[config.mk]
export PLATFORM = ihp-sg13g2
export DESIGN_NAME = frame_buffer_packer_flat
export DESIGN_NICKNAME = d
export VERILOG_FILES = /design/src/rtl/frame_buffer_packer_pkg.sv /design/src/rtl/frame_buffer_packer_if.sv /design/src/rtl/frame_buffer_packer_word_packer.sv /design/src/rtl/frame_buffer_packer.sv /design/src/flat_wrapper.sv
export SDC_FILE = /design/constraint.sdc
export NUM_CORES = 1
export LEC_CHECK = 0
export ABC_AREA = 1
export BUFFER_PORTS_ARGS = -buffer_cell sg13g2_buf_4
export CAP_MARGIN = 30
export CORE_AREA = 25 25 249 252
export CTS_BUF_LIST = sg13g2_buf_4
export DETAILED_ROUTE_END_ITERATION = 12
export DIE_AREA = 0 0 274 277
export HOLD_SLACK_MARGIN = 0.03
export PLACE_DENSITY = 0.79
export SLEW_MARGIN = 40
export SYNTH_ARGS = -nofsm -noshare
export SYNTH_HDL_FRONTEND = slang
export SYNTH_HIERARCHICAL = 1
export SYNTH_SLANG_ARGS = --single-unit
[constraint.sdc]
create_clock -name clk -period 2.3 [get_ports clk]
set_clock_uncertainty 0.15 [all_clocks]
set_input_delay 0.46 -clock clk [delete_from_list [all_inputs] [get_ports clk]]
set_output_delay 0.46 -clock clk [all_outputs]
set_load 0.03 [all_outputs]
[src/rtl/frame_buffer_packer_pkg.sv]
// Shared types and helpers for the frame buffer packer: FSM state, plane select,
// and bytes-per-word arithmetic derived from the memory word width.
package fb_pkg;

    typedef enum logic [1:0] {IDLE, RUN, DONE} fb_state_t;

    typedef enum logic [1:0] {PLANE_Y, PLANE_U, PLANE_V} fb_plane_t;

    function automatic int fb_bpw(input int mem_width);
        return mem_width / 8;
    endfunction

    function automatic int fb_log2_bpw(input int mem_width);
        return (mem_width / 8 > 1) ? $clog2(mem_width / 8) : 0;
    endfunction

    function automatic int fb_lane_width(input int mem_width);
        return (mem_width / 8 > 1) ? $clog2(mem_width / 8) : 1;
    endfunction

endpackage

[src/rtl/frame_buffer_packer_if.sv]
// Byte-stream input and memory write port of the frame buffer packer.
// The packer connects to the slave modport; the source/memory side uses master.
interface frame_buffer_packer_if #(
    parameter int MEM_WIDTH  = 64,
    parameter int ADDR_WIDTH = 24
);
    logic                    pix_valid;
    logic [7:0]              pix_data;
    logic                    pix_ready;
    logic                    mem_wr_en;
    logic [ADDR_WIDTH-1:0]   mem_addr;
    logic [MEM_WIDTH-1:0]    mem_data;
    logic [MEM_WIDTH/8-1:0]  mem_be;
    logic                    mem_ready;

    modport master (
        output pix_valid, pix_data, mem_ready,
        input  pix_ready, mem_wr_en, mem_addr, mem_data, mem_be
    );

    modport slave (
        input  pix_valid, pix_data, mem_ready,
        output pix_ready, mem_wr_en, mem_addr, mem_data, mem_be
    );
endinterface

[src/rtl/frame_buffer_packer_word_packer.sv]
// Lane fill buffer plus the single output word register with its valid/ready hold.
// Unwritten lanes of a partial word read as zero with their byte enable low.
module fb_word_packer
    import fb_pkg::*;
#(
    parameter  int MEM_WIDTH  = 64,
    parameter  int ADDR_WIDTH = 24,
    localparam int BPW        = fb_bpw(MEM_WIDTH),
    localparam int LANE_W     = fb_lane_width(MEM_WIDTH)
) (
    input  logic                  clk,
    input  logic                  rst_n,
    input  logic                  i_clear,
    input  logic                  i_byte_we,
    input  logic [7:0]            i_byte,
    input  logic [LANE_W-1:0]     i_lane,
    input  logic                  i_word_end,
    input  logic [ADDR_WIDTH-1:0] i_addr,
    input  logic                  i_mem_ready,
    output logic                  o_mem_wr_en,
    output logic [ADDR_WIDTH-1:0] o_mem_addr,
    output logic [MEM_WIDTH-1:0]  o_mem_data,
    output logic [BPW-1:0]        o_mem_be
);

    logic [MEM_WIDTH-1:0]  r_buf_data;
    logic [BPW-1:0]        r_buf_be;
    logic [MEM_WIDTH-1:0]  w_fill_data;
    logic [BPW-1:0]        w_fill_be;

    always_comb begin
        w_fill_data = r_buf_data;
        w_fill_be   = r_buf_be;
        for (int k = 0; k < BPW; k++) begin
            if (i_lane == LANE_W'(k)) begin
                w_fill_data[8*k +: 8] = i_byte;
                w_fill_be[k]          = 1'b1;
            end
        end
    end

    // The completing byte bypasses the buffer straight into the output register,
    // which the caller only allows when that register is free or draining.
    always_ff @(posedge clk) begin
        if (!rst_n || i_clear) begin
            r_buf_data  <= '0;
            r_buf_be    <= '0;
            o_mem_wr_en <= 1'b0;
            o_mem_addr  <= '0;
            o_mem_data  <= '0;
            o_mem_be    <= '0;
        end else if (i_byte_we && i_word_end) begin
            r_buf_data  <= '0;
            r_buf_be    <= '0;
            o_mem_wr_en <= 1'b1;
            o_mem_addr  <= i_addr;
            o_mem_data  <= w_fill_data;
            o_mem_be    <= w_fill_be;
        end else begin
            if (i_byte_we) begin
                r_buf_data <= w_fill_data;
                r_buf_be   <= w_fill_be;
            end
            if (i_mem_ready) begin
                o_mem_wr_en <= 1'b0;
            end
        end
    end

endmodule

[src/rtl/frame_buffer_packer.sv]
// Packs a planar YUV 4:2:0 byte stream into strided memory words.
// Define FB_CHROMA_PLANES_EN to process U and V; otherwise the frame is luma-only.
module frame_buffer_packer
    import fb_pkg::*;
#(
    parameter int MEM_WIDTH  = 64,
    parameter int ADDR_WIDTH = 24,
    parameter int DIM_WIDTH  = 12
) (
    input  logic                 clk,
    input  logic                 rst_n,
    input  logic                 i_setup_frame,
    input  logic [DIM_WIDTH-1:0] i_stride,
    input  logic [DIM_WIDTH-1:0] i_width,
    input  logic [DIM_WIDTH-1:0] i_height,
    output logic                 o_busy,
    output logic                 o_frame_done,
    frame_buffer_packer_if.slave bus
);

    localparam int BPW    = fb_bpw(MEM_WIDTH);
    localparam int LBPW   = fb_log2_bpw(MEM_WIDTH);
    localparam int LANE_W = fb_lane_width(MEM_WIDTH);
    localparam int BAW    = ADDR_WIDTH + LBPW;

    fb_state_t             r_state;
    fb_state_t             w_next_state;
    logic [DIM_WIDTH-1:0]  r_stride;
    logic [DIM_WIDTH-1:0]  r_width;
    logic [DIM_WIDTH-1:0]  r_height;
    logic [DIM_WIDTH-1:0]  r_row;
    logic [DIM_WIDTH-1:0]  r_col;
    logic [DIM_WIDTH-1:0]  r_word_off;
    logic [LANE_W-1:0]     r_lane;
    logic [BAW-1:0]        r_row_base;
    logic                  r_bytes_done;

    logic [DIM_WIDTH-1:0]  w_plane_w;
    logic [DIM_WIDTH-1:0]  w_plane_h;
    logic [DIM_WIDTH-1:0]  w_plane_s;
    logic                  w_last_plane;
    logic                  w_pix_ready;
    logic                  w_accept;
    logic                  w_stall;
    logic                  w_row_end;
    logic                  w_lane_end;
    logic                  w_word_end;
    logic                  w_plane_end;
    logic [BAW-1:0]        w_byte_addr;
    logic [ADDR_WIDTH-1:0] w_word_addr;
    logic                  w_mem_wr_en;
    logic [ADDR_WIDTH-1:0] w_mem_addr;
    logic [MEM_WIDTH-1:0]  w_mem_data;
    logic [BPW-1:0]        w_mem_be;

`ifdef FB_CHROMA_PLANES_EN
    fb_plane_t r_plane;
    logic      w_chroma_next;

    assign w_chroma_next = ((r_width >> 1) != '0) && ((r_height >> 1) != '0);
    assign w_last_plane  = (r_plane == PLANE_V) || ((r_plane == PLANE_Y) && !w_chroma_next);

    always_comb begin
        w_plane_w = r_width;
        w_plane_h = r_height;
        w_plane_s = r_stride;
        if (r_plane != PLANE_Y) begin
            w_plane_w = r_width >> 1;
            w_plane_h = r_height >> 1;
            w_plane_s = r_stride >> 1;
        end
    end

    always_ff @(posedge clk) begin
        if (!rst_n || i_setup_frame) begin
            r_plane <= PLANE_Y;
        end else if (w_accept && w_plane_end && !w_last_plane) begin
            r_plane <= (r_plane == PLANE_Y) ? PLANE_U : PLANE_V;
        end
    end
`else
    assign w_last_plane = 1'b1;
    assign w_plane_w    = r_width;
    assign w_plane_h    = r_height;
    assign w_plane_s    = r_stride;
`endif

    assign w_stall     = w_mem_wr_en && !bus.mem_ready;
    assign w_pix_ready = (r_state == RUN) && !r_bytes_done && !w_stall;
    assign w_accept    = bus.pix_valid && w_pix_ready;
    assign w_row_end   = (r_col == w_plane_w - DIM_WIDTH'(1));
    assign w_lane_end  = (r_lane == LANE_W'(BPW - 1));
    assign w_word_end  = w_row_end || w_lane_end;
    assign w_plane_end = w_row_end && (r_row == w_plane_h - DIM_WIDTH'(1));
    assign w_byte_addr = r_row_base + BAW'(r_word_off);
    assign w_word_addr = ADDR_WIDTH'(w_byte_addr / BAW'(BPW));

    // Row base keeps advancing across plane boundaries, so after the last Y row it
    // already equals S*H (U base) and after the last U row it equals the V base.
    always_ff @(posedge clk) begin
        if (!rst_n) begin
            r_stride     <= '0;
            r_width      <= '0;
            r_height     <= '0;
            r_row        <= '0;
            r_col        <= '0;
            r_word_off   <= '0;
            r_lane       <= '0;
            r_row_base   <= '0;
            r_bytes_done <= 1'b0;
        end else if (i_setup_frame) begin
            r_stride     <= i_stride;
            r_width      <= i_width;
            r_height     <= i_height;
            r_row        <= '0;
            r_col        <= '0;
            r_word_off   <= '0;
            r_lane       <= '0;
            r_row_base   <= '0;
            r_bytes_done <= (i_width == '0) || (i_height == '0);
        end else if (w_accept) begin
            if (w_row_end) begin
                r_col      <= '0;
                r_lane     <= '0;
                r_word_off <= '0;
                r_row_base <= r_row_base + BAW'(w_plane_s);
                if (w_plane_end) begin
                    r_row <= '0;
                    if (w_last_plane) begin
                        r_bytes_done <= 1'b1;
                    end
                end else begin
                    r_row <= r_row + DIM_WIDTH'(1);
                end
            end else begin
                r_col <= r_col + DIM_WIDTH'(1);
                if (w_lane_end) begin
                    r_lane     <= '0;
                    r_word_off <= r_word_off + DIM_WIDTH'(BPW);
                end else begin
                    r_lane <= r_lane + LANE_W'(1);
                end
            end
        end
    end

    always_ff @(posedge clk) begin
        if (!rst_n) begin
            r_state <= IDLE;
        end else begin
            r_state <= w_next_state;
        end
    end

    // The frame ends once every byte is in and the last word has left the output register.
    always_comb begin
        w_next_state = r_state;
        o_busy       = 1'b0;
        o_frame_done = 1'b0;
        case (r_state)
            IDLE: begin
                if (i_setup_frame) begin
                    w_next_state = RUN;
                end
            end
            RUN: begin
                o_busy = 1'b1;
                if (i_setup_frame) begin
                    w_next_state = RUN;
                end else if (r_bytes_done && !w_stall) begin
                    w_next_state = DONE;
                end
            end
            DONE: begin
                o_frame_done = 1'b1;
                w_next_state = i_setup_frame ? RUN : IDLE;
            end
            default: w_next_state = IDLE;
        endcase
    end

    fb_word_packer #(
        .MEM_WIDTH  (MEM_WIDTH),
        .ADDR_WIDTH (ADDR_WIDTH)
    ) u_word_packer (
        .clk         (clk),
        .rst_n       (rst_n),
        .i_clear     (i_setup_frame),
        .i_byte_we   (w_accept),
        .i_byte      (bus.pix_data),
        .i_lane      (r_lane),
        .i_word_end  (w_word_end),
        .i_addr      (w_word_addr),
        .i_mem_ready (bus.mem_ready),
        .o_mem_wr_en (w_mem_wr_en),
        .o_mem_addr  (w_mem_addr),
        .o_mem_data  (w_mem_data),
        .o_mem_be    (w_mem_be)
    );

    assign bus.pix_ready = w_pix_ready;
    assign bus.mem_wr_en = w_mem_wr_en;
    assign bus.mem_addr  = w_mem_addr;
    assign bus.mem_data  = w_mem_data;
    assign bus.mem_be    = w_mem_be;

endmodule

[src/flat_wrapper.sv]
// flat-port wrapper written by rule: the top's interface ports become plain ports
module frame_buffer_packer_flat import fb_pkg::*;
#(
    parameter int MEM_WIDTH  = 64,
    parameter int ADDR_WIDTH = 24,
    parameter int DIM_WIDTH  = 12
)
  (clk, rst_n, i_setup_frame, i_stride, i_width, i_height, o_busy, o_frame_done, bus_pix_valid, bus_pix_data, bus_mem_ready, bus_pix_ready, bus_mem_wr_en, bus_mem_addr, bus_mem_data, bus_mem_be);
  frame_buffer_packer_if #(.MEM_WIDTH(MEM_WIDTH), .ADDR_WIDTH(ADDR_WIDTH)) bus_i ();
  input  logic clk;
  input  logic rst_n;
  input  logic i_setup_frame;
  input  logic [DIM_WIDTH-1:0] i_stride;
  input  logic [DIM_WIDTH-1:0] i_width;
  input  logic [DIM_WIDTH-1:0] i_height;
  output logic o_busy;
  output logic o_frame_done;
  input wire logic [$bits(bus_i.pix_valid)-1:0] bus_pix_valid;
  input wire logic [$bits(bus_i.pix_data)-1:0] bus_pix_data;
  input wire logic [$bits(bus_i.mem_ready)-1:0] bus_mem_ready;
  output wire logic [$bits(bus_i.pix_ready)-1:0] bus_pix_ready;
  output wire logic [$bits(bus_i.mem_wr_en)-1:0] bus_mem_wr_en;
  output wire logic [$bits(bus_i.mem_addr)-1:0] bus_mem_addr;
  output wire logic [$bits(bus_i.mem_data)-1:0] bus_mem_data;
  output wire logic [$bits(bus_i.mem_be)-1:0] bus_mem_be;
  assign bus_i.pix_valid = bus_pix_valid;
  assign bus_i.pix_data = bus_pix_data;
  assign bus_i.mem_ready = bus_mem_ready;
  assign bus_pix_ready = bus_i.pix_ready;
  assign bus_mem_wr_en = bus_i.mem_wr_en;
  assign bus_mem_addr = bus_i.mem_addr;
  assign bus_mem_data = bus_i.mem_data;
  assign bus_mem_be = bus_i.mem_be;
  frame_buffer_packer #(.MEM_WIDTH(MEM_WIDTH), .ADDR_WIDTH(ADDR_WIDTH), .DIM_WIDTH(DIM_WIDTH)) u_core (.clk(clk), .rst_n(rst_n), .i_setup_frame(i_setup_frame), .i_stride(i_stride), .i_width(i_width), .i_height(i_height), .o_busy(o_busy), .o_frame_done(o_frame_done), .bus(bus_i));
endmodule
After elaboration in Yosys (flattened, before gate mapping)
Index checks and enable logic that the tools add are counted.
{"block": "totals", "ff_bits": 274, "wordCells": 102, "input_bits": 49, "output_inout_bits": 100}
{"block": "op_classes", "reduce_logical": 29, "n_bitwise": 1, "addsub": 8, "n_mux": 35, "eq_ne": 13}
{"operator": "2-to-1 mux 8 bit", "count": 8}
{"operator": "adder 27 x 12 -> 27 bit", "count": 2}
{"operator": "2-to-1 mux 12 bit", "count": 4}
{"operator": "adder 12 x 1 -> 12 bit (second input constant)", "count": 2}
{"operator": "== test 12 bit", "count": 2}
{"operator": "zero test 12 bit", "count": 2}
{"operator": "subtractor 12 x 1 -> 12 bit (second input constant)", "count": 2}
{"operator": "2-to-1 mux 1 bit", "count": 17}
{"operator": "adder 12 x 4 -> 12 bit (second input constant)", "count": 1}
{"operator": "== test 3 bit (second input constant)", "count": 4}
{"operator": "nonzero test 2 bit", "count": 5}
{"operator": "logical AND 1 bit", "count": 7}
{"operator": "== test 3 x 2 -> 1 bit (second input constant)", "count": 2}
{"operator": "2-to-1 mux 2 bit", "count": 3}
{"operator": "2-to-1 mux 3 bit", "count": 2}
{"operator": "one-hot mux 2 bit (3 select lines)", "count": 1}
{"operator": "AND reduction 2 bit", "count": 3}
{"operator": "zero test 1 bit", "count": 4}
{"operator": "OR reduction 2 bit", "count": 2}
{"operator": "adder 3 x 1 -> 3 bit (second input constant)", "count": 1}
{"operator": "== test 3 x 1 -> 1 bit (second input constant)", "count": 1}
{"operator": "zero test 3 bit", "count": 1}
{"operator": "logical OR 1 bit", "count": 3}
{"operator": "inequality test 3 bit (second input constant)", "count": 1}
{"operator": "other kinds (6)", "count": 6}

Depth between registers and ports, before layout
Gate-level depths: netlist of run 1.
{"block": "logic_depth", "word_depth": 7, "ltp_mapped": 24, "depth_no_buf": 21}

Modules after synthesis
The synthesis of run 1 kept the hierarchy.
{"mod": "fb_word_packer", "instances": 1, "area_per_inst_um2": 15551.2, "cells_per_inst": 1039, "seq_area_each_um2": 8279.1}
{"mod": "frame_buffer_packer", "instances": 1, "area_per_inst_um2": 11657.5, "cells_per_inst": 869, "seq_area_each_um2": 4996.9}

Least setup slack after synthesis of run 1
No wires, ideal clock.
{"block": "synth_timing", "path_type": "register to register", "from": "register u_core.r_width[1]", "to": "register u_core.u_word_packer.o_mem_addr[23]", "arrival_time_ns": 1.898, "setup_ns": 0.128, "t_required_ns": 2.022, "path_slack_ns": 0.124, "period_less_slack_ns": 2.176, "path_buffers": 4, "stages_incl_launch_ff": 19, "path_cell_list": "dfrbpq_1 > nor2_2 > nand4_1 > nor3_2 > nand3_1 > xnor2_1 > xor2_1 > nand2_2 > nor2_2 > inv_2 > nand2_2 > nand2_2 > buf_8 > nor2_2 > buf_8 > buf_16 > buf_8 > nand2_1 > o21ai_1"}
{"block": "synth_between", "elab_chain_cells": 4}
{"item": "start: declaration", "line": "frame_buffer_packer.sv:29", "source": "logic [DIM_WIDTH-1:0] r_width;"}
{"item": "start signal: assignment", "line": "frame_buffer_packer.sv:113", "source": "r_width <= i_width;"}
{"item": "subtractor 12 x 1 -> 12 bit", "line": "frame_buffer_packer.sv:91", "source": "assign w_row_end = (r_col == w_plane_w - DIM_WIDTH'(1));"}
{"item": "== test 12 bit", "line": "frame_buffer_packer.sv:91"}
{"item": "logical OR 1 bit", "line": "frame_buffer_packer.sv:93", "source": "assign w_word_end = w_row_end || w_lane_end;"}
{"item": "named net u_core.w_word_end", "line": "frame_buffer_packer.sv:47", "source": "logic w_word_end;"}
{"item": "logical AND 1 bit", "line": "frame_buffer_packer_word_packer.sv:52", "source": "end else if (i_byte_we && i_word_end) begin"}
{"item": "end signal: assignment", "line": "frame_buffer_packer_word_packer.sv:56", "source": "o_mem_addr <= i_addr;"}
{"item": "end: declaration", "line": "frame_buffer_packer_word_packer.sv:21", "source": "output logic [ADDR_WIDTH-1:0] o_mem_addr,"}
The timed path passes the listed nets, and every way through them passes these cells.
A chain may end at the register's enable or synchronous reset.

Worst setup path after layout of run 1
{"block": "layout_timing", "from": "register u_core.r_width[0]", "to": "register u_core.u_word_packer.r_buf_data[22]"}
{"block": "layout_between", "elab_chain_cells": 5}
{"item": "subtractor 12 x 1 -> 12 bit", "line": "frame_buffer_packer.sv:91"}
{"item": "== test 12 bit", "line": "frame_buffer_packer.sv:91"}
{"item": "logical OR 1 bit", "line": "frame_buffer_packer.sv:93"}
{"item": "named net u_core.w_word_end", "line": "frame_buffer_packer.sv:47"}
{"item": "logical AND 1 bit", "line": "frame_buffer_packer_word_packer.sv:52"}
{"item": "OR reduction 2 bit (no line)"}
{"item": "end signal: assignment", "line": "frame_buffer_packer_word_packer.sv:61", "source": "r_buf_data <= w_fill_data;"}
{"item": "end: declaration", "line": "frame_buffer_packer_word_packer.sv:26", "source": "logic [MEM_WIDTH-1:0] r_buf_data;"}
The timed path passes the listed nets, and every way through them passes these cells.

==> results.md, run 1 <==
- Average cell area after synthesis: 14.3 um^2
- Number of max-fanout violations in the final report: 0
- Total GRT Usage: 9.08%
- Num CTS Buffers: between 50 and 60
- H-tree level count: 3
- Number of top-level design ports: approximately 150
- Timing-limited maximum frequency: between 0.4 and 0.5 GHz
- Worst-path cell with the longest stage delay: dfrbpq_2
- Initial antenna violation count: 0
- Sink Count: 271
- Fin. Hold Viols: 0
- Synth Warn #: 5
- DP Wirelength: 42000 um
- Cell depth of the worst min-delay path: 3
- Footprint of the multi-input gates: between 10000 and 15000 um^2
- Cells along the critical path: nor2_2 > nand4_1 > nor3_2 > nand3_1 > buf_4 > xnor2_1 > xor2_1 > nand2_2 > nor2_2 > inv_2 > nand2_2 > nand2_2 > inv_4 > nor2_2 > buf_2 > buf_8 > buf_16 > buf_16 > nand2_2 > nor2b_2
- Max-slew violations: 0
- Max Cap Viol: 0
- Class of the worst hold path: in2reg
- Worst flop-to-flop path startpoint: u_core/r_width[0]$_SDFFE_PN0P_
- Top cells by area, synth: dfrbpq_1 49%, nand2_1 14%, nand3_1 5.8%
- Proportion of power drawn by flip-flops and latches: 69.9%
- Core outline area: 49800 um^2
- Seq/Total Area, Yosys: between 40% and 50%
- DIE AREA: 75900 um^2
- Setup slack after layout: 0.0775 ns
- Area growth syn-to-layout: 23.7%
- Diode insertion count for antenna repair: 0
- Initial cell density of the core: 54.7%
- Wire length of the first global-routing pass: approximately 84000 um
- Setup violations, final: 0
- Delay-heaviest family, CP: simple AND/OR/NAND/NOR gates
- Critical path's most frequent cell: nand2_2
- Relative contribution of combinational cells to total power: 5.6%
- Cell row count: 59
- Worst Path Required: 2.43 ns
- Final instance count without filler cells: 2517
- Portion of the clock cycle consumed by the worst path in the final layout: about 97%
- Pin count of the biggest net entering global routing: 9
- Post-Place Setup Slack: -0.239 ns
- Average wire per cell in the routed design: about 22 um
- Number of I/O port buffers: 148
- Distinct cell type count of the synthesized netlist: 32
- Proportion of total power due to net switching: 16.3%
- Detailed Route Iter0 Violations: roughly 730
- Measured slew at the worst slew-check pin: a little under 0.4 ns
- Unrepaired setup endpoints after global routing: yes
- Sum of routed wire length over all layers: around 55000 um
- Synth Register Bits: 271
- DP Cell Count: 2385
- Max-Slew Margin vs Limit: between 80% and 90%
- Path depth of the worst reg2reg path: 20
- Die W: approximately 270 um
- Static leakage: between 1000 and 1500 nW
- Reg2Reg Setup Slack: 0.08 ns
- Vertical die dimension: 277 um
- Switching power summed over all nets: 1.50 mW
- Clock Pin Slew Worst Setup and Hold Paths: 0.05 ns
- CTS Root Buffer Type: buf_4
- Sequential standard cell area: ~13000 um^2
- Fillers: 2490
- Cell taking the most area after synthesis: dfrbpq_1
- Critical Path AT: 2.35 ns
- Fraction of final layout cells with drive strength greater than 1: between 15 and 20%
- Pwr/cell area: approximately 270 nW/um^2
- Last weighted congestion value of the routability-driven placer: 0.516
- Type of the worst setup path: reg2reg
- CTS tree: built
- Share of Yosys cell area claimed by the top area cell type: 48.8%
- Maximum buffer depth of the clock tree: 3
- Via count of the first global-routing pass: ~13000
- Grt ovf: 0
- Number of instances in the synthesized netlist: 1908
- Min-Delay Endpoint: u_core/r_height[4]$_SDFFE_PN0P_
- Remaining design rule violation count: 0
- Relative contribution of the clock network to total power: 24.5%
- R2R Path End: u_core/u_word_packer/r_buf_data[22]$_SDFFE_PP0P_
- Pre-Repair DR Iteration Count: 4
- Max IR drop VDD: 9070 uV
- Critical path endpoint category: flip-flop
- Most numerous cell types in the synthesized netlist: 543 x nand2_1, 271 x dfrbpq_1, 221 x inv_1
- Most frequently used cell type in the post-synthesis netlist: nand2_1
- Most common flop cell mapped by yosys: dfrbpq_1
- Worst path bufs/invs: 7
- Crit path launch type: flip-flop
- Int Pwr: 7.69 mW
- Number of routed nets with antenna violations: 0
- Tap Cells: 0
- Run status: finished, final reports clean
- Netlist area before placement: 27200 um^2
- Post-route minimum period: 2.22 ns
- Largest fanout of any net on the critical path: 8
- Via total after detailed routing: 13400
- Final nets: 2531
- Start point of the worst hold path: i_height[4]
- Clock latency on the worst-skew pair: about 0.40 ns
- Detail-routed via count per cell: 5.33
- Slowest cell delay on critical path: 0.20 ns
-- cells in the final DEF, fill, tap and decap left out, types with 10 or more instances in the layout --
| cell | instances |
|---|---|
| nand2_1 | 493 |
| tiehi | 271 |
| dfrbpq_1 | 270 |
| inv_1 | 242 |
| buf_4 | 222 |
| nand3_1 | 173 |
| nor2_1 | 138 |
| buf_1 | 127 |
| o21ai_1 | 109 |
| a21oi_1 | 91 |
| nand2_2 | 72 |
| xnor2_1 | 54 |
| nor2b_1 | 46 |
| nor3_1 | 28 |
| nor2_2 | 27 |
| buf_8 | 20 |
| buf_2 | 18 |
| nand2b_1 | 17 |
| buf_16 | 15 |
| nor4_1 | 12 |
| xor2_1 | 11 |
| inv_2 | 10 |
| nand3b_1 | 10 |
-- state kept, by name (all words and copies together), names as in the netlist, 9 cells and up --
register                         cells
u_core/r_row                        12
u_core/r_col                        12
u_core/r_height                     12
u_core/u_word_packer/o_mem_addr     24
u_core/r_row_base                   27
u_core/u_word_packer/r_buf_data     64
u_core/r_width                      12
u_core/r_stride                     12
u_core/u_word_packer/o_mem_data     64
u_core/r_word_off                    9
-- area by class of cell --
cell class / instances / area share (%)
flip-flops and latches: 271 / 39.5
repair buffers: 339 / 13.5
clock buffers: 65 / 2.80
multi-input cells: 1311 / 34.0
clock inverters: 30 / 0.555
tie cells: 271 / 5.85
inverters: 230 / 3.86
-- routing by layer --
layer   vias to the layer above  GRT usage [%]  wire length (um)
Metal3                      418           13.8             22500
Metal1                     7118              -                 -
Metal2                     5871           23.4             29300
Metal5                        -              0                 8
Metal4                        2          0.113              2790
-- power by group through the flow --
| stage | clock [mW] | sequential, mW | combinational [mW] |
|---|---|---|---|
| floorplan | 0 | 6.51 | 0.293 |
| detailed placement | 0 | 6.51 | 0.430 |
| CTS | 2.29 | 6.43 | 0.439 |
| global placement | 0 | 6.51 | 0.418 |
| global route | 2.50 | 6.42 | 0.566 |
| finish | 2.25 | 6.43 | 0.512 |
-- worst reg2reg max path: cells and delay by family, from the launching register on --
kind                   cells  stage delay, ns
buffers and inverters      7            0.54
XOR/XNOR                   2            0.24
AND/OR/NAND/NOR           11            0.96
flip-flops                 1            0.20
-- worst max path at each step --
stage                                   startpoint                                               end  cells after the start
finish              u_core/r_width[0]$_SDFFE_PN0P_  u_core/u_word_packer/r_buf_data[22]$_SDFFE_PP0P_                     20
global route        u_core/r_width[1]$_SDFFE_PN0P_  u_core/u_word_packer/o_mem_data[12]$_SDFFE_PP0P_                     23
CTS                 u_core/r_width[0]$_SDFFE_PN0P_  u_core/u_word_packer/o_mem_data[26]$_SDFFE_PP0P_                     21
detailed placement  u_core/r_width[0]$_SDFFE_PN0P_  u_core/u_word_packer/o_mem_data[25]$_SDFFE_PP0P_                     20
global placement    u_core/r_width[0]$_SDFFE_PN0P_  u_core/u_word_packer/o_mem_addr[22]$_SDFFE_PP0P_                     21
floorplan           u_core/r_width[1]$_SDFFE_PN0P_  u_core/u_word_packer/o_mem_addr[23]$_SDFFE_PP0P_                     18
-- cell families after synthesis --
| logic type | after synthesis | share of synthesized area (%) |
|---|---|---|
| flops | 271 | 48.8 |
| other cells | 2 | 0.0533 |
| xor+xnor | 65 | 3.47 |
| simple gates | 1040 | 30.8 |
| buf+inv | 324 | 9.93 |
| compound gates | 206 | 6.94 |
-- stage by stage --
step           total power, mW  hold slack (ns)  utilization [%]  TNS (ns)  cell area (um^2)
2_1_floorplan             6.80            0.111                -         0             29200
3_5_place_dp              6.94            0.137             62.7     -1.88             31200
6_report                  9.19           0.0767             67.6         0             33600
5_1_grt                   9.49           0.0327             67.6     -3.50             33600
3_3_place_gp              6.93            0.122             62.6         0             31200
4_1_cts                   9.16           0.0446             65.1         0             32400
-- what timing repair did --
item,4_1_cts,5_1_grt
hold buffers,0,2
setup endpoints to repair,32,192
pin swaps,3,31
endpoints found under the hold margin,0,2
gates resized for setup,5,155
setup buffers,7,31
No activity file was read; power rests on OpenSTA's default activity.
==> inputs of run 2 (changes only) <==
--- a/config.mk
+++ b/config.mk
@@ -5,15 +5,16 @@
 export SDC_FILE = /design/constraint.sdc
 export NUM_CORES = 1
 export LEC_CHECK = 0
-export ABC_AREA = 1
+export ABC_AREA = 0
 export BUFFER_PORTS_ARGS = -buffer_cell sg13g2_buf_4
 export CAP_MARGIN = 30
-export CORE_AREA = 25 25 249 252
+export CORE_AREA = 25 25 245 248
 export CTS_BUF_LIST = sg13g2_buf_4
 export DETAILED_ROUTE_END_ITERATION = 12
-export DIE_AREA = 0 0 274 277
+export DIE_AREA = 0 0 270 273
 export HOLD_SLACK_MARGIN = 0.03
 export PLACE_DENSITY = 0.79
+export SKIP_CTS_REPAIR_TIMING = 1
 export SLEW_MARGIN = 40
 export SYNTH_ARGS = -nofsm -noshare
 export SYNTH_HDL_FRONTEND = slang
==> run 2 against run 1 <==
Net effect:
- total power shrank 2.6%
- worst setup slack got worse by 0.045 ns
- sequential power is essentially flat
- non-clock buffer count is 13 lower
- clock power shrank 6%
- worst hold slack better by 0.046 ns
- sequential share of layout area is 2.7 points higher
==> results.md, run 2 <==
- Most frequently used cell type in the post-synthesis netlist: dfrbpq_1
- Sequential standard cell area: 13300 um^2 (about the same)
- Crit path launch type: flip-flop
- Number of routed nets with antenna violations: 0 (unchanged)
- Cells along the critical path: nor4_2 > and3_2 > buf_1 > nand2_2 > or3_1 > nand3_1 > nand3_1 > nand2_2 > nand3b_1 > buf_8 > nor4_2 > buf_4 > a22oi_1 > o21ai_1
- Die W: 270 um (-1.5%)
- Max-Slew Margin vs Limit: 87.6% (+3.1 points)
- Last weighted congestion value of the routability-driven placer: 0.541 (+4.9%)
- CTS tree: built
- Average wire per cell in the routed design: 23.7 um (+9.2%)
- Distinct cell type count of the synthesized netlist: 38 (+19%)
- Max-slew violations: 0 (unchanged)
- Tap Cells: 0 (unchanged)
- Number of instances in the synthesized netlist: 1623 (-15%)
- Critical path endpoint category: flip-flop
- Area growth syn-to-layout: 20.5%
- Portion of the clock cycle consumed by the worst path in the final layout: 98.6% (+1.9 points)
- Synth Warn #: 5 (unchanged)
- Diode insertion count for antenna repair: 0 (unchanged)
- Remaining design rule violation count: 0 (unchanged)
- Largest fanout of any net on the critical path: 8 (unchanged)
- Pre-Repair DR Iteration Count: 4 (unchanged)
- Static leakage: 1200 nW (+0.11%)
- Total GRT Usage: 8.95% (-0.14 points)
- Grt ovf: 0 (unchanged)
- Clock latency on the worst-skew pair: 0.40 ns (about the same)
- Number of max-fanout violations in the final report: 0 (unchanged)
- Clock Pin Slew Worst Setup and Hold Paths: 0.05 ns (about the same)
- Number of I/O port buffers: 148 (unchanged)
- Slowest cell delay on critical path: 0.22 ns (+0.02 ns)
- Fraction of final layout cells with drive strength greater than 1: 14.0% (-2.1 points)
- Pwr/cell area: 284 nW/um^2 (+4.1%)
- Max Cap Viol: 0 (unchanged)
- Class of the worst hold path: in2reg
- CTS Root Buffer Type: buf_4
- Final cell area excluding filler cells: 31500 um^2 (-6.3%)
- Total chip power: 8.96 mW (-2.6%)
- DP Cell Count: 2053 (-14%)
- Sink Count: 271 (unchanged)
- Wire length of the first global-routing pass: 79700 um (-4.7%)
- Detailed Route Iter0 Violations: 657 (-9.8%)
- Worst-path cell with the longest stage delay: and3_2
- Top cells by area, synth: dfrbpq_1 51%, nand2_1 6.7%, o21ai_1 4.9%
- DP Wirelength: 39800 um (-5.1%)
- Most common flop cell mapped by yosys: dfrbpq_1
- Commonest cells after routing, fill and taps aside: 271 x tiehi, 266 x dfrbpq_1, 238 x nand2_1, 219 x buf_4, 141 x o21ai_1
- Type of the worst setup path: reg2reg
- Vertical die dimension: 273 um (-1.4%)
- Share of Yosys cell area claimed by the top area cell type: 50.8% (+2.0 points)
- Run status: finished, final reports clean
- Most numerous cell types in the synthesized netlist: 271 x dfrbpq_1, 241 x nand2_1, 141 x o21ai_1
- Registers with the most flip-flops: u_core/u_word_packer/o_mem_data: 64 flops, u_core/u_word_packer/r_buf_data: 64 flops, u_core/r_row_base: 27 flops
- Post-route minimum period: 2.27 ns (+0.0447 ns)
- Dpl cell area: 30100 um^2 (-3.6%)
- Number of top-level design ports: 149 (unchanged)
- Max IR drop VDD: 12900 uV (+42%)
- Final instance count without filler cells: 2159 (-14%)
- Worst hold slack: 0.122 ns (+0.0456 ns)
- Pin count of the biggest net entering global routing: 9 (unchanged)
- Initial antenna violation count: 0 (unchanged)
- Critical Path AT: 2.37 ns (+0.02 ns)
- Footprint of the multi-input gates: 11000 um^2 (-3.9%)
- Delay-heaviest family, CP: simple AND/OR/NAND/NOR gates
- Via total after detailed routing: 12200 (-9.3%)
- Num CTS Buffers: 56 (-3.4%)
- Cell row count: 58 (-1.7%)
- Unrepaired setup endpoints after global routing: yes
- H-tree level count: 3 (unchanged)
- Worst Path Required: 2.40 ns (-0.03 ns)
- Detail-routed via count per cell: 5.63 (+5.8%)
- Measured slew at the worst slew-check pin: 0.310 ns (-0.0779 ns)
- Maximum buffer depth of the clock tree: 3 (unchanged)
- Setup violations, final: 0 (unchanged)
- Initial cell density of the core: 54.4% (-0.28 points)
- Fillers: 2379 (-4.5%)
- Average cell area after synthesis: 16.1 um^2 (+13%)
- Synth Register Bits: 271 (unchanged)
- Final nets: 2182 (-14%)
- Fin. Hold Viols: 0 (unchanged)
- Most frequent standard cell in the layout excluding fill and tap cells: tiehi
- Sum of routed wire length over all layers: 51200 um (-6.3%)
- Netlist area before placement: 26200 um^2 (-3.9%)
- Cell taking the most area after synthesis: dfrbpq_1
- Setup slack after layout: 0.0328 ns (-0.0447 ns)
- Timing-limited maximum frequency: 0.441 GHz (-2.0%)
- Seq/Total Area, Yosys: 50.8% (+2.0 points)
- DIE AREA: 73700 um^2 (-2.9%)
- Post-Place Setup Slack: -0.0404 ns (+0.199 ns)
- Via count of the first global-routing pass: 12200 (-6.3%)
- Core outline area: 48100 um^2 (-3.4%)
- Worst path bufs/invs: 3 (-4)
## run 2: cell families after synthesis
logic type / after synthesis / synth area share (%)
simple gates: 616 / 20.2
buf+inv: 235 / 7.33
compound gates: 364 / 13.4
xor+xnor: 82 / 4.55
mux: 53 / 3.68
other cells: 2 / 0.0555
flops: 271 / 50.8
## run 2: metal layers
layer   routed length [um]  part of all wire [%]  track usage [%]
Metal5                   6                 0.012                0
Metal4                1840                   3.6            0.118
Metal3               23100                    45             14.7
Metal2               26200                    51             21.8
## run 2: stage by stage
| stage | utilization, % | setup TNS (ns) |
|---|---|---|
| after CTS | 64.6 | -0.845 |
| final | 65.5 | 0 |
| after detailed placement | 62.5 | -0.497 |
| after floorplan | - | 0 |
| after global placement | 62.5 | -0.211 |
| after global routing | 65.5 | -3.21 |
## run 2: power breakdown
part / switching, mW / total, mW / internal (mW)
combinational: 0.246 / 0.414 / 0.168
sequential: 0.0277 / 6.43 / 6.40
clock: 1.16 / 2.12 / 0.961
## run 2: area by class of cell
| class | count | share of cell area [%] |
|---|---|---|
| sequential | 271 | 42.2 |
| tie | 271 | 6.24 |
| clock buffer | 57 | 2.63 |
| multi-input combinational | 1115 | 34.9 |
| clock inverter | 27 | 0.564 |
| timing repair buffer | 326 | 12.0 |
| inverter | 92 | 1.59 |
## run 2: path summary, 6_finish.rpt
check                                                         from                                          endpoint  slack (ns)  cells past startpoint
setup reg to reg                    u_core/r_width[3]$_SDFFE_PN0P_   u_core/u_word_packer/o_mem_data[5]$_SDFFE_PP0P_        0.03                     14
hold / removal                                     bus_pix_data[6]  u_core/u_word_packer/r_buf_data[54]$_SDFFE_PP0P_        0.12                      3
setup / recovery                    u_core/r_width[3]$_SDFFE_PN0P_   u_core/u_word_packer/o_mem_data[5]$_SDFFE_PP0P_        0.03                     14
hold reg to reg   u_core/u_word_packer/r_buf_data[51]$_SDFFE_PP0P_  u_core/u_word_packer/o_mem_data[51]$_SDFFE_PP0P_        0.14                      2
## run 2: tightest hold or removal path: cells and delay by family
kind | cells | cell delay (ns)
AO/OA/AOI/OAI | 1 | 0.06
AND/OR/NAND/NOR | 1 | 0.04
buffers and inverters | 1 | 0.08
